===== src/rtl/stream_arb_pkg.sv =====
// Shared types and width helpers for the round-robin stream arbiter.
package stream_arb_pkg;

    typedef enum logic {
        StUnlocked = 1'b0,
        StLocked   = 1'b1
    } lock_state_e;

    function automatic int unsigned idx_width(int unsigned num_inp);
        return (num_inp > 1) ? $clog2(num_inp) : 1;
    endfunction

    function automatic int unsigned cnt_width(int unsigned max_burst);
        return (max_burst > 0) ? $clog2(max_burst + 1) : 1;
    endfunction

endpackage


===== src/rtl/stream_rr_arb_sel.sv =====
// Rotating first-one finder: first set valid at or above ptr_i, wrapping past the last input.
module stream_rr_arb_sel
    import stream_arb_pkg::*;
#(
    parameter int unsigned NumInp   = 4,
    parameter int unsigned IdxWidth = idx_width(NumInp)
) (
    input  logic [NumInp-1:0]   valid_i,
    input  logic [IdxWidth-1:0] ptr_i,
    output logic [IdxWidth-1:0] idx_o,
    output logic                any_valid_o
);

    int unsigned         pos;
    logic [IdxWidth-1:0] cand;

    always_comb begin
        idx_o       = ptr_i;
        any_valid_o = 1'b0;
        pos         = 0;
        cand        = '0;
        for (int unsigned off = 0; off < NumInp; off++) begin
            pos = 32'(ptr_i) + off;
            if (pos >= NumInp) begin
                pos = pos - NumInp;
            end
            cand = IdxWidth'(pos);
            if (!any_valid_o && valid_i[cand]) begin
                any_valid_o = 1'b1;
                idx_o       = cand;
            end
        end
    end

endmodule


===== src/rtl/stream_rr_arb.sv =====
// Round-robin ready/valid arbiter with per-requester burst allowance; a grant offered
// without a handshake is locked until it completes.
module stream_rr_arb
    import stream_arb_pkg::*;
#(
    parameter int unsigned NumInp       = 4,
    parameter type         data_t       = logic [31:0],
    parameter int unsigned MaxBurst     = 1,
    parameter bit          StabAssertEn = 1'b1,
    localparam int unsigned IdxWidth    = idx_width(NumInp)
) (
    input  logic                     clk_i,
    input  logic                     rst_i,
    input  data_t [NumInp-1:0]       inp_data_i,
    input  logic  [NumInp-1:0]       inp_valid_i,
    output logic  [NumInp-1:0]       inp_ready_o,
    output data_t                    oup_data_o,
    output logic  [IdxWidth-1:0]     oup_idx_o,
    output logic                     oup_valid_o,
    input  logic                     oup_ready_i
);

    localparam int unsigned         CntWidth = cnt_width(MaxBurst);
    localparam logic [IdxWidth-1:0] LastIdx  = IdxWidth'(NumInp - 1);

    lock_state_e         state_q, state_d;
    logic [IdxWidth-1:0] ptr_q, ptr_d;
    logic [IdxWidth-1:0] lidx_q, lidx_d;
    logic [CntWidth-1:0] cnt_q, cnt_d;

    logic                lock_q;
    logic [IdxWidth-1:0] sel_idx, gnt_idx;
    logic                any_valid, hs;
    int unsigned         burst;
    logic                stab_viol;

    stream_rr_arb_sel #(
        .NumInp   (NumInp),
        .IdxWidth (IdxWidth)
    ) u_sel (
        .valid_i     (inp_valid_i),
        .ptr_i       (ptr_q),
        .idx_o       (sel_idx),
        .any_valid_o (any_valid)
    );

    assign lock_q    = (state_q == StLocked);
    assign stab_viol = lock_q && !inp_valid_i[lidx_q];

    // A locked grant is held regardless of the current valids, so the output stays stable.
    always_comb begin
        gnt_idx              = lock_q ? lidx_q : sel_idx;
        oup_valid_o          = lock_q | any_valid;
        oup_idx_o            = gnt_idx;
        oup_data_o           = inp_data_i[gnt_idx];
        inp_ready_o          = '0;
        inp_ready_o[gnt_idx] = oup_ready_i & oup_valid_o;
        hs                   = oup_valid_o & oup_ready_i;
    end

    always_comb begin
        ptr_d   = ptr_q;
        cnt_d   = cnt_q;
        state_d = state_q;
        lidx_d  = lidx_q;
        burst   = 1;
        if (gnt_idx == ptr_q) begin
            burst = 32'(cnt_q) + 1;
        end
        if (hs) begin
            if (burst >= MaxBurst) begin
                ptr_d = (gnt_idx == LastIdx) ? '0 : gnt_idx + IdxWidth'(1);
                cnt_d = '0;
            end else begin
                ptr_d = gnt_idx;
                cnt_d = CntWidth'(burst);
            end
        end
        unique case (state_q)
            StUnlocked: begin
                if (oup_valid_o && !oup_ready_i) begin
                    state_d = StLocked;
                    lidx_d  = gnt_idx;
                end
            end
            StLocked: begin
                if (oup_ready_i) begin
                    state_d = StUnlocked;
                end
            end
        endcase
    end

    always_ff @(posedge clk_i or posedge rst_i) begin
        if (rst_i) begin
            state_q <= StUnlocked;
            ptr_q   <= '0;
            cnt_q   <= '0;
            lidx_q  <= '0;
        end else begin
            state_q <= state_d;
            ptr_q   <= ptr_d;
            cnt_q   <= cnt_d;
            lidx_q  <= lidx_d;
        end
    end

`ifndef SYNTHESIS
    a_max_burst: assert property (@(posedge clk_i) disable iff (rst_i) MaxBurst >= 1)
        else $error("stream_rr_arb: MaxBurst must be at least 1");
    a_num_inp: assert property (@(posedge clk_i) disable iff (rst_i) NumInp >= 1)
        else $error("stream_rr_arb: NumInp must be at least 1");
    a_lock_stable: assert property (@(posedge clk_i) disable iff (rst_i || !StabAssertEn)
        lock_q |-> (!stab_viol && oup_data_o == $past(oup_data_o)))
        else $error("stream_rr_arb: locked requester %0d changed valid/data", lidx_q);
`endif

endmodule

===== config.mk =====
export PLATFORM = ihp-sg13g2
export DESIGN_NAME = stream_rr_arb
export DESIGN_NICKNAME = d
export VERILOG_FILES = /design/src/rtl/stream_arb_pkg.sv /design/src/rtl/stream_rr_arb_sel.sv /design/src/rtl/stream_rr_arb.sv
export SDC_FILE = /design/constraint.sdc
export NUM_CORES = 1
export LEC_CHECK = 0
export ABC_AREA = 1
export BUFFER_PORTS_ARGS = -buffer_cell sg13g2_buf_2
export CAP_MARGIN = 20
export CORE_MARGIN = 17
export CORE_UTILIZATION = 40
export DETAILED_ROUTE_END_ITERATION = 10
export GPL_ROUTABILITY_DRIVEN = 0
export GPL_TIMING_DRIVEN = 0
export HOLD_SLACK_MARGIN = 0.12
export PLACE_DENSITY = 0.87
export SYNTH_ARGS = -nofsm -noshare
export SYNTH_HDL_FRONTEND = slang
export SYNTH_SLANG_ARGS = --single-unit

===== constraint.sdc =====
create_clock -name clk_i -period 1.71 [get_ports clk_i]
set_input_delay 0.342 -clock clk_i [delete_from_list [all_inputs] [get_ports clk_i]]
set_output_delay 0.342 -clock clk_i [all_outputs]
set_load 0.02 [all_outputs]

* After elaboration in Yosys (flattened, before gate mapping)
Index checks and enable logic that the tools add are counted.
** Operators by class
- $mul :: 0
- Bitwise logic cells :: 4
- Shift-type cells :: 0
- Multiplexer cells :: 32
- Equality and inequality tests :: 2
- Order comparisons :: 11
- Div/mod/pow operators :: 0
- $add $sub $neg :: 9
- Reductions and logical operators :: 10
** Operator list (number)
- binary-select mux 32 bit (select 2 bit) :: 1
- two-way mux 32 bit :: 2
- >= comparator 32 x 1 -> 1 bit, second input constant :: 1
- two-way mux 2 bit :: 11
- < comparator 2 x 3 -> 1 bit, second input constant :: 5
- two-way mux 1 bit :: 12
- >= comparator 3 bit, second input constant :: 3
- binary-select mux 1 bit (select 2 bit) :: 4
- subtractor 2 x 1 -> 2 bit, second input constant :: 4
- adder 2 x 2 -> 3 bit, second input constant :: 2
- logical AND 1 bit :: 5
- bitwise AND 4 bit :: 1
- logical NOT 1 bit :: 4
- adder 2 x 1 -> 3 bit, second input constant :: 1
- >= comparator 2 x 3 -> 1 bit, second input constant :: 1
- adder 1 x 1 -> 2 bit, second input constant :: 1
- adder 2 x 1 -> 2 bit, second input constant :: 1
- demux 1 bit (select 2 bit) :: 1
- == test 2 bit :: 1
- == test 2 bit, second input constant :: 1
- >= comparator 2 x 1 -> 1 bit, second input constant :: 1
- one-hot mux 1 bit (2 select lines) :: 1
- AND reduction 2 bit :: 1
- bitwise AND 1 bit :: 1
- 2 further kinds :: 2
** Word-level totals
- Input bits :: 135
- Flip-flop bits (word level) :: 6
- Bits in latches :: 0
- RAM bits :: 0
- ROM bits :: 0
- Memories kept :: 0

* Logic depth before layout (Yosys ltp)
Gate-level depths: netlist of the first run.
- Depth in word-level cells :: 20
- Gate-level depth with buffers :: 18

* Cells and area by module
From an unflattened synthesis of the first run, not the netlist that was laid out.
** Second synthesis, totals
- Cells, all modules :: 336
- Area total of the unflattened synthesis :: 3246.0 µm²
** By module, submodules not included
- stream_rr_arb :: cells an instance 284, instances 1, sequential area each 244.9 µm², area each 2777.8 µm²
- stream_rr_arb_sel :: cells an instance 52, instances 1, sequential area each 0.0 µm², area each 468.1 µm²

* Worst setup path after synthesis of the first run
OpenSTA, ideal clock, no wires.
- Path kind :: in2out
- From :: input port inp_valid_i[2]
- To :: output port oup_data_o[25] (netlist name)
- Buffers on the path :: 2
- Stages on the path :: 15
- Arrival :: 1435 ps
- Data required time :: 1368 ps
- Setup slack :: -67 ps
- Cells stage by stage :: nand2_1 > nand2_1 > nand2_1 > nand2_1 > nor2_2 > nand3_1 > nand3_1 > nand3_1 > nand2_1 > buf_4 > nand2_2 > buf_8 > nor2b_1 > nor2_1 > nand2_1
** RTL lines
- start, declared :: RTL line stream_rr_arb.sv:15 : input logic [NumInp-1:0] inp_valid_i,
- end, declared :: RTL line stream_rr_arb.sv:17 : output data_t oup_data_o,

==> flow_summary.json, run 1 <==
{
  "outcome": "finished with violations",
  "violations": "negative setup slack",
  "io_pins": 174,
  "mostFrequentLayoutCell": "buf_2",
  "root_buffer": "buf_4",
  "report.final.hold_viol_count": 0,
  "ys_ff_latch": 5,
  "worst-path-max-fanout": 8,
  "path_clk_slew_ns": 0.03,
  "die_area_mm2": 0.0161,
  "synth_warnings": 1,
  "synth_area_per_cell_um2": 8.53,
  "routed_wl_um": 19200,
  "floorplan.initialDensity_pct": 41.2,
  "min_period_ns": 2.48,
  "max_cap_violations": 0,
  "end_kind": "output port",
  "max_freq_ghz": 0.403,
  "worst_slack_ns": -0.769,
  "crit_path_start": "ptr_q[0]$_DFFE_PP0P_",
  "synth_comb_area_leader": "simple AND/OR/NAND/NOR gates",
  "rows": 24,
  "grt-ovfl-total": 0,
  "postSynthCellCount": 406,
  "grt_max_degree": 9,
  "slew_viol_final": 0,
  "first_pass_iters": 5,
  "grt_pass1_vias": 3303,
  "dieWidth_um": 127,
  "cp.arrival_ns": 2.14,
  "cts_tree": "built",
  "n_fill_cell": 266,
  "num-nets-final": 778,
  "yosysUniqueCellTypes": 18,
  "clk_latency_ns": 0.16,
  "drc": 0,
  "io_buffers": 173,
  "routedWlPerCell_um": 29.9,
  "pre_cts_ws_ns": -0.867,
  "cts.sinks": 5,
  "syn_to_final_growth_pct": 111,
  "coreArea_mm2": 0.00840,
  "ant_nets": 0,
  "synth.mux.area_fraction_pct": 0,
  "ys_seq_area_share_pct": 7.07,
  "synth_compound_area_share_pct": 1.05,
  "syn_nets": 541,
  "cts_max_level": 1,
  "drt-initial-drc-count": 532,
  "antenna_found_initial": 0,
  "hp-class": "flop to flop",
  "netlist.area_leader.share_pct": 17.3,
  "synthTopCellsByArea": "nor3_1 17%, nor2b_1 17%, nand2_1 16%",
  "dp_hpwl_um": 11600,
  "placed_area_mm2": 0.00533,
  "drive_gt1_share_pct": 59.2,
  "clockBufferDepth": 2,
  "grt_pass1_wl_um": 23900,
  "worst_setup_path_start_kind": "flop",
  "final_area_mm2": 0.00731,
  "viasPerCell": 6.03,
  "r2r_start": "ptr_q[0]$_DFFE_PP0P_",
  "die_h_um": 127,
  "critPathSlowestCell": "nand3_1",
  "num_antenna_cells": 0,
  "crit_type": "flop to output port",
  "ctsHoldBuffers": 0,
  "track_usage_pct": 13.5,
  "crit_chain": "buf_8 -> buf_16 -> xnor2_1 -> buf_1 -> o21ai_1 -> nand3_1 -> buf_1 -> nand3_1 -> nand3_1 -> nand2_2 -> nand2_2 -> buf_8 -> buf_16 -> nor2b_1 -> nor2_1 -> nand2_2 -> buf_8",
  "cp.required_ns": 1.37,
  "cts_buffers": 3,
  "layout_common_cells": "145 x buf_2, 75 x inv_1, 63 x buf_8",
  "synthXorXnorAreaFrac_pct": 0.838,
  "tightestPinTransition_ns": 0.211,
  "vias": 3869,
  "final.period_utilization_pct": 145,
  "maxSlewHeadroom_pct": 91.6,
  "skew_ns": 0.00200,
  "syn_area_mm2": 0.00346,
  "drv_fanout": 0,
  "setup_viol": 40,
  "synth_top_area_cell": "nor3_1",
  "rsz0062_at_grt": "true",
  "min_from": "lidx_q[0]$_DFFE_PP0P_",
  "synthSimpleGateAreaFrac_pct": 70.1,
  "num_tap_cells": 0,
  "max_stage_delay_ns": 0.22
}
area by class of cell:
type	count	area [µm²]	share of cell area, %
plain buffers	21	405	5.53
clock buffers	3	43.5	0.596
clock inverters	1	5.44	0.0744
inverters	76	417	5.71
multi-input cells	303	3130	42.8
flip-flops and latches	5	247	3.37
repair buffers	233	3060	41.9
cell families after synthesis:
kind of cell           count (synthesis)
AO/OA/AOI/OAI                          4
flip-flops                             5
XOR/XNOR                               2
buffers and inverters                 98
AND/OR/NAND/NOR                      297
repair_timing:
action,4_1_cts,5_1_grt
cloned,0,0
pin swaps,53,28
endpoints found under the setup margin,41,43
setup buffers,38,3
resized for setup,161,83
metrics by stage:
stage	hold WS [ns]	utilization (%)	setup TNS (ns)	instances
after global placement	0.275	61.6	-11.29	579
after global routing	0.345	87.0	-32.37	642
final	0.316	87.0	-27.43	642
after detailed placement	0.280	63.4	-29.48	600
after floorplan	0.266	-	-0.332	406
after CTS	0.289	81.6	-18.77	640
Yosys cell counts (all sizes together):
| cell type | n |
|---|---|
| nand2b | 2 |
| xor2 | 1 |
| nand2 | 78 |
| buf | 22 |
| inv | 76 |
| o21ai | 3 |
| dfrbpq | 5 |
| nand3 | 11 |
| a21oi | 1 |
| nor3 | 66 |
| nor2b | 64 |
| nor2 | 76 |
| xnor2 | 1 |
metal layers:
metal	vias to the layer above	routed length, µm	track usage [%]
Metal5	-	2	0
Metal4	2	3160	1.89
Metal3	387	6820	17.0
Metal2	1793	9190	37.9
Metal1	1687	-	-
path summary, 6_finish.rpt:
path                       cells after the start                     to  slack, ns
max in group asynchronous                      2  lidx_q[0]$_DFFE_PP0P_       1.20
setup reg to reg                              24   ptr_q[1]$_DFFE_PP0P_      -0.72
min in group asynchronous                      2   ptr_q[0]$_DFFE_PP0P_       0.49
hold / removal                                 2  lidx_q[0]$_DFFE_PP0P_       0.32
hold reg to reg                                2  lidx_q[0]$_DFFE_PP0P_       0.32
setup / recovery                              17          oup_data_o[3]      -0.77
state kept, by name, indices dropped and copies added, names as in the netlist:
name,count
lidx_q,2
ptr_q,2
lock_q,1
worst max-delay path, delay by kind of cell, from the launching register on:
| kind | cells | cell delay [ns] |
|---|---|---|
| AND/OR/NAND/NOR | 8 | 0.84 |
| XOR/XNOR | 1 | 0.15 |
| flip-flops | 1 | 0.20 |
| buffers and inverters | 7 | 0.65 |
| AO/OA/AOI/OAI | 1 | 0.12 |
Power of run 1 is left out: the tool's default activity adds up to more than one toggle a clock period on the data nets, which glitch-free logic cannot reach.
==> inputs of run 2 (changes only) <==
--- a/config.mk
+++ b/config.mk
@@ -8,13 +8,15 @@
 export ABC_AREA = 1
 export BUFFER_PORTS_ARGS = -buffer_cell sg13g2_buf_2
 export CAP_MARGIN = 20
+export CELL_PAD_IN_SITES_DETAIL_PLACEMENT = 0
+export CELL_PAD_IN_SITES_GLOBAL_PLACEMENT = 1
 export CORE_MARGIN = 17
-export CORE_UTILIZATION = 40
+export CORE_UTILIZATION = 24
 export DETAILED_ROUTE_END_ITERATION = 10
 export GPL_ROUTABILITY_DRIVEN = 0
 export GPL_TIMING_DRIVEN = 0
 export HOLD_SLACK_MARGIN = 0.12
-export PLACE_DENSITY = 0.87
+export PLACE_DENSITY = 0.84
 export SYNTH_ARGS = -nofsm -noshare
 export SYNTH_HDL_FRONTEND = slang
 export SYNTH_SLANG_ARGS = --single-unit
==> run 2 against run 1 <==
Effect of this change: the run still ends with negative setup slack unresolved; via count down 19%; sequential share of layout area down 0.098 points; cell area up 3.0%; hold slack worse by 0.023 ns; fmax up 5.5%; die area up 47%; critical path depth up 3; critical path type unchanged; critical endpoint is now oup_data_o[22]; highest routed layer unchanged.
==> flow_summary.json, run 2 (synthesis gave the netlist of run 1 again) <==
{
  "outcome": "finished with violations",
  "violations": "negative setup slack",
  "die_area_mm2": 0.0238,
  "mostFrequentLayoutCell": "buf_2",
  "dr_wl_metal4_um": 595,
  "grt_max_degree": 9,
  "maxSlewHeadroom_pct": 93.5,
  "slew_viol_final": 0,
  "worst-path-max-fanout": 8,
  "floorplan.initialDensity_pct": 24.7,
  "min_period_ns": 2.35,
  "clk_latency_ns": 0.16,
  "skew_ns": 0.00457,
  "first_pass_iters": 4,
  "ctsHoldBuffers": 0,
  "worst_setup_path_start_kind": "flop",
  "antenna_found_initial": 0,
  "dp_hpwl_um": 12200,
  "dp.cells": 600,
  "num_antenna_cells": 0,
  "cts_buffers": 3,
  "routed_wl_um": 15600,
  "grt-ovfl-total": 0,
  "fin_hold_ws_ns": 0.293,
  "end_kind": "output port",
  "rsz0062_at_grt": "true",
  "worst_slack_ns": -0.640,
  "syn_to_final_growth_pct": 117,
  "num-nets-final": 775,
  "io_buffers": 173,
  "pre_cts_ws_ns": -0.921,
  "drt-initial-drc-count": 149,
  "path_clk_slew_ns": 0.03,
  "cp.required_ns": 1.37,
  "drc": 0,
  "wl_metal2_um": 8830,
  "io_pins": 174,
  "placed_area_mm2": 0.00533,
  "crit_type": "flop to output port",
  "drv_fanout": 0,
  "ant_nets": 0,
  "report.final.hold_viol_count": 0,
  "tightestPinTransition_ns": 0.162,
  "setup_viol": 39,
  "grt_pass1_wl_um": 22700,
  "track_usage_pct": 8.46,
  "cts_max_level": 1,
  "num_tap_cells": 0,
  "wl_metal3_um": 6200,
  "vias": 3147,
  "coreArea_mm2": 0.0140,
  "routedWlPerCell_um": 24.5,
  "clockBufferDepth": 2,
  "cp.arrival_ns": 2.01,
  "cts.sinks": 5,
  "layout.cells.non_filler": 639,
  "dieWidth_um": 154,
  "die_h_um": 154,
  "final_area_mm2": 0.00753,
  "hp-class": "flop to flop",
  "rows": 31,
  "max_cap_violations": 0,
  "viasPerCell": 4.92,
  "layout_common_cells": "146 x buf_2, 73 x inv_1, 57 x buf_8",
  "cts_tree": "built",
  "final.period_utilization_pct": 137,
  "max_freq_ghz": 0.425,
  "grt_pass1_vias": 3275,
  "drive_gt1_share_pct": 57.1,
  "root_buffer": "buf_4"
}
[run 2: final timing paths]
check	endpoint	cells after the start	start	slack (ns)
worst max-delay path	oup_data_o[22]	20	ptr_q[0]$_DFFE_PP0P_	-0.64
worst min-delay path	lidx_q[1]$_DFFE_PP0P_	2	lidx_q[1]$_DFFE_PP0P_	0.29
worst max register to register	ptr_q[1]$_DFFE_PP0P_	19	ptr_q[0]$_DFFE_PP0P_	-0.11
worst min register to register	lidx_q[1]$_DFFE_PP0P_	2	lidx_q[1]$_DFFE_PP0P_	0.29
max in group asynchronous	lidx_q[0]$_DFFE_PP0P_	2	rst_i	1.19
min in group asynchronous	ptr_q[0]$_DFFE_PP0P_	2	rst_i	0.49
[run 2: routing by layer]
metal / GRT usage (%) / vias to the layer above / share of wire [%]
Metal5: 0 / - / 0.14
Metal4: 0.366 / 5 / 3.8
Metal3: 12.5 / 90 / 40
Metal2: 22.2 / 1374 / 56
Metal1: - / 1678 / -
[run 2: worst max-delay path: stages (launching register included)]
cell and delay (ns):
dfrbpq_2 0.19, buf_8 0.08, buf_16 0.07, xnor2_1 0.12, buf_2 0.11, o21ai_1 0.13, nand3_1 0.12, buf_2 0.11
buf_1 0.08, nand3_1 0.06, nand2_2 0.06, nand2_2 0.05, buf_8 0.10, nand2_2 0.10, buf_8 0.11, buf_16 0.07
buf_16 0.07, nor2b_1 0.06, nor2_1 0.05, nand2_2 0.04, buf_8 0.08
[run 2: timing repair]
action | CTS | global route
pin swaps | 53 | 31
resized for setup | 140 | 107
setup buffers | 58 | 11
setup endpoints to repair | 42 | 43
gates cloned | 0 | 0
[run 2: stage by stage]
stage | utilization (%) | TNS (ns)
global route | 53.8 | -28.06
detailed placement | 38.0 | -31.22
finish | 53.8 | -22.05
global placement | 36.9 | -13.64
CTS | 48.9 | -19.70
floorplan | - | -0.332
[run 2: area by class of cell]
type,count,area [µm²]
sequential,5,247
clock buffer,3,43.5
multi-input combinational,303,3010
buffer,20,548
clock inverter,1,5.44
fill,879,6470
inverter,76,421
timing repair buffer,231,3250
Power of run 2 is left out for the same reason.
==> inputs of run 3 (changes only) <==
--- a/config.mk
+++ b/config.mk
@@ -16,6 +16,7 @@
 export GPL_ROUTABILITY_DRIVEN = 0
 export GPL_TIMING_DRIVEN = 0
 export HOLD_SLACK_MARGIN = 0.12
+export MAX_ROUTING_LAYER = Metal4
 export PLACE_DENSITY = 0.84
 export SYNTH_ARGS = -nofsm -noshare
 export SYNTH_HDL_FRONTEND = slang
==> run 3 against run 2 <==
Effect of this change: the run still ends with negative setup slack unresolved; final cell count stayed put; fmax is 0.67% higher; cell area is 0.19% lower; utilization is 0.10 points lower; global-route usage is 3.3 points higher; die area stayed put; hold slack worse by 0.0026 ns; critical path depth stayed put; sequential share of layout area hardly changed; count of clock-buffer cells in the layout stayed put; sequential cell count stayed put.
==> flow_summary.json, run 3 (synthesis gave the netlist of run 1 again) <==
{
  "coreArea_mm2": 0.0140,
  "root_buffer": "buf_4",
  "hp-class": "flop to flop",
  "mostFrequentLayoutCell": "buf_2",
  "antenna_found_initial": 0,
  "register_area_um2": 247,
  "grt-ovfl-total": 0,
  "die_area_mm2": 0.0238,
  "die_h_um": 154,
  "worst-path-max-fanout": 8,
  "track_usage_pct": 11.8,
  "multi_input_area_mm2": 0.00300,
  "fin_hold_ws_ns": 0.290,
  "maxSlewHeadroom_pct": 93.9,
  "first_pass_iters": 4,
  "tightestPinTransition_ns": 0.153,
  "layout_common_cells": "146 x buf_2, 73 x inv_1, 57 x buf_8",
  "path_clk_slew_ns": 0.03,
  "drv_fanout": 0,
  "final.period_utilization_pct": 137,
  "cp.arrival_ns": 1.99,
  "syn_to_final_growth_pct": 117,
  "grt_pass1_wl_um": 22800,
  "dp_hpwl_um": 12200,
  "skew_ns": 0.00451,
  "num_antenna_cells": 0,
  "grt_max_degree": 9,
  "vias": 3114,
  "worst_slack_ns": -0.625,
  "num-nets-final": 775,
  "drt-initial-drc-count": 219,
  "pre_cts_ws_ns": -0.921,
  "drive_gt1_share_pct": 56.7,
  "clockBufferDepth": 2,
  "crit_type": "flop to output port",
  "rr_endpoint": "ptr_q[1]$_DFFE_PP0P_",
  "hold_path_depth": 2,
  "io_buffers": 173,
  "dieWidth_um": 154,
  "utilization_pct": 53.7,
  "viasPerCell": 4.87,
  "rows": 31,
  "slew_viol_final": 0,
  "violations": "negative setup slack",
  "rsz0062_at_grt": "true",
  "grt_pass1_vias": 3299,
  "outcome": "finished with violations",
  "drc": 0,
  "report.final.hold_viol_count": 0,
  "r2r_start": "ptr_q[0]$_DFFE_PP0P_",
  "io_pins": 174,
  "cp.required_ns": 1.37,
  "min_period_ns": 2.33,
  "n_fill_cell": 879,
  "worst_setup_path_start_kind": "flop",
  "num_tap_cells": 0,
  "cts_buffers": 3,
  "ctsHoldBuffers": 0,
  "ant_nets": 0,
  "reg2reg_slack_ns": -0.10,
  "min_from": "lidx_q[1]$_DFFE_PP0P_",
  "setup_viol": 39,
  "ff2ff_path_depth": 18,
  "max_cap_violations": 0,
  "max_freq_ghz": 0.428,
  "routed_wl_um": 15500,
  "end_kind": "output port",
  "cts_max_level": 1,
  "cts_tree": "built",
  "routedWlPerCell_um": 24.3,
  "clk_latency_ns": 0.16,
  "cts.sinks": 5,
  "floorplan.initialDensity_pct": 24.7,
  "min_to": "lidx_q[1]$_DFFE_PP0P_"
}
-- run 3: cell count changes in the layout (fill, tap and decap cells not counted) --
cell | previous run | this run
nor3_1 | 50 | 51
nor2_2 | 33 | 31
nor3_2 | 16 | 15
nor2_1 | 43 | 45
-- run 3: how the worst max path moves through the flow --
stage                         startpoint        endpoint  slack, ns  depth (start not counted)
floorplan                 inp_valid_i[1]  oup_data_o[25]      -0.02                         16
global placement          inp_valid_i[1]  oup_data_o[27]      -0.41                         16
detailed placement  ptr_q[0]$_DFFE_PP0P_  oup_data_o[29]      -0.92                         18
CTS                 ptr_q[0]$_DFFE_PP0P_  oup_data_o[22]      -0.54                         20
global route        ptr_q[0]$_DFFE_PP0P_   oup_data_o[5]      -0.79                         20
finish              ptr_q[0]$_DFFE_PP0P_  oup_data_o[22]      -0.62                         20
-- run 3: per-layer routing --
layer | share of wire, % | global-route usage (%) | wire, µm
Metal5 | 0 | - | 0
Metal4 | 4.0 | 0.308 | 614
Metal3 | 40 | 12.4 | 6190
Metal2 | 56 | 22.3 | 8720
-- run 3: worst max-delay path, stage by stage, from the launching register on --
cell      delay, ns
dfrbpq_2       0.19
buf_8          0.08
buf_16         0.07
xnor2_1        0.12
buf_2          0.11
o21ai_1        0.13
nand3_1        0.12
buf_2          0.11
buf_1          0.07
nand3_1        0.05
nand2_2        0.06
nand2_2        0.05
buf_8          0.10
nand2_2        0.10
buf_8          0.11
buf_16         0.07
buf_16         0.07
nor2b_1        0.06
nor2_1         0.05
nand2_2        0.04
buf_8          0.08
-- run 3: layout make-up --
type / instances / area share [%]
flip-flops and latches: 5 / 3.28
clock inverters: 1 / 0.0724
repair buffers: 231 / 43.3
plain buffers: 20 / 7.29
multi-input cells: 303 / 39.9
clock buffers: 3 / 0.579
inverters: 76 / 5.60
-- run 3: through the flow --
| step | instances | area [µm²] | setup TNS (ns) |
|---|---|---|---|
| floorplan | 406 | 3610 | -0.332 |
| global placement | 579 | 5170 | -13.64 |
| detailed placement | 600 | 5330 | -31.22 |
| CTS | 651 | 6840 | -19.70 |
| global route | 639 | 7520 | -28.06 |
| finish | 639 | 7520 | -21.61 |
-- run 3: timing repair --
item / in CTS / in global routing
endpoints found under the setup margin: 42 / 43
gates cloned: 0 / 0
setup buffers: 58 / 11
resized for setup: 140 / 104
pin swaps: 53 / 30
Power of run 3 is left out for the same reason.
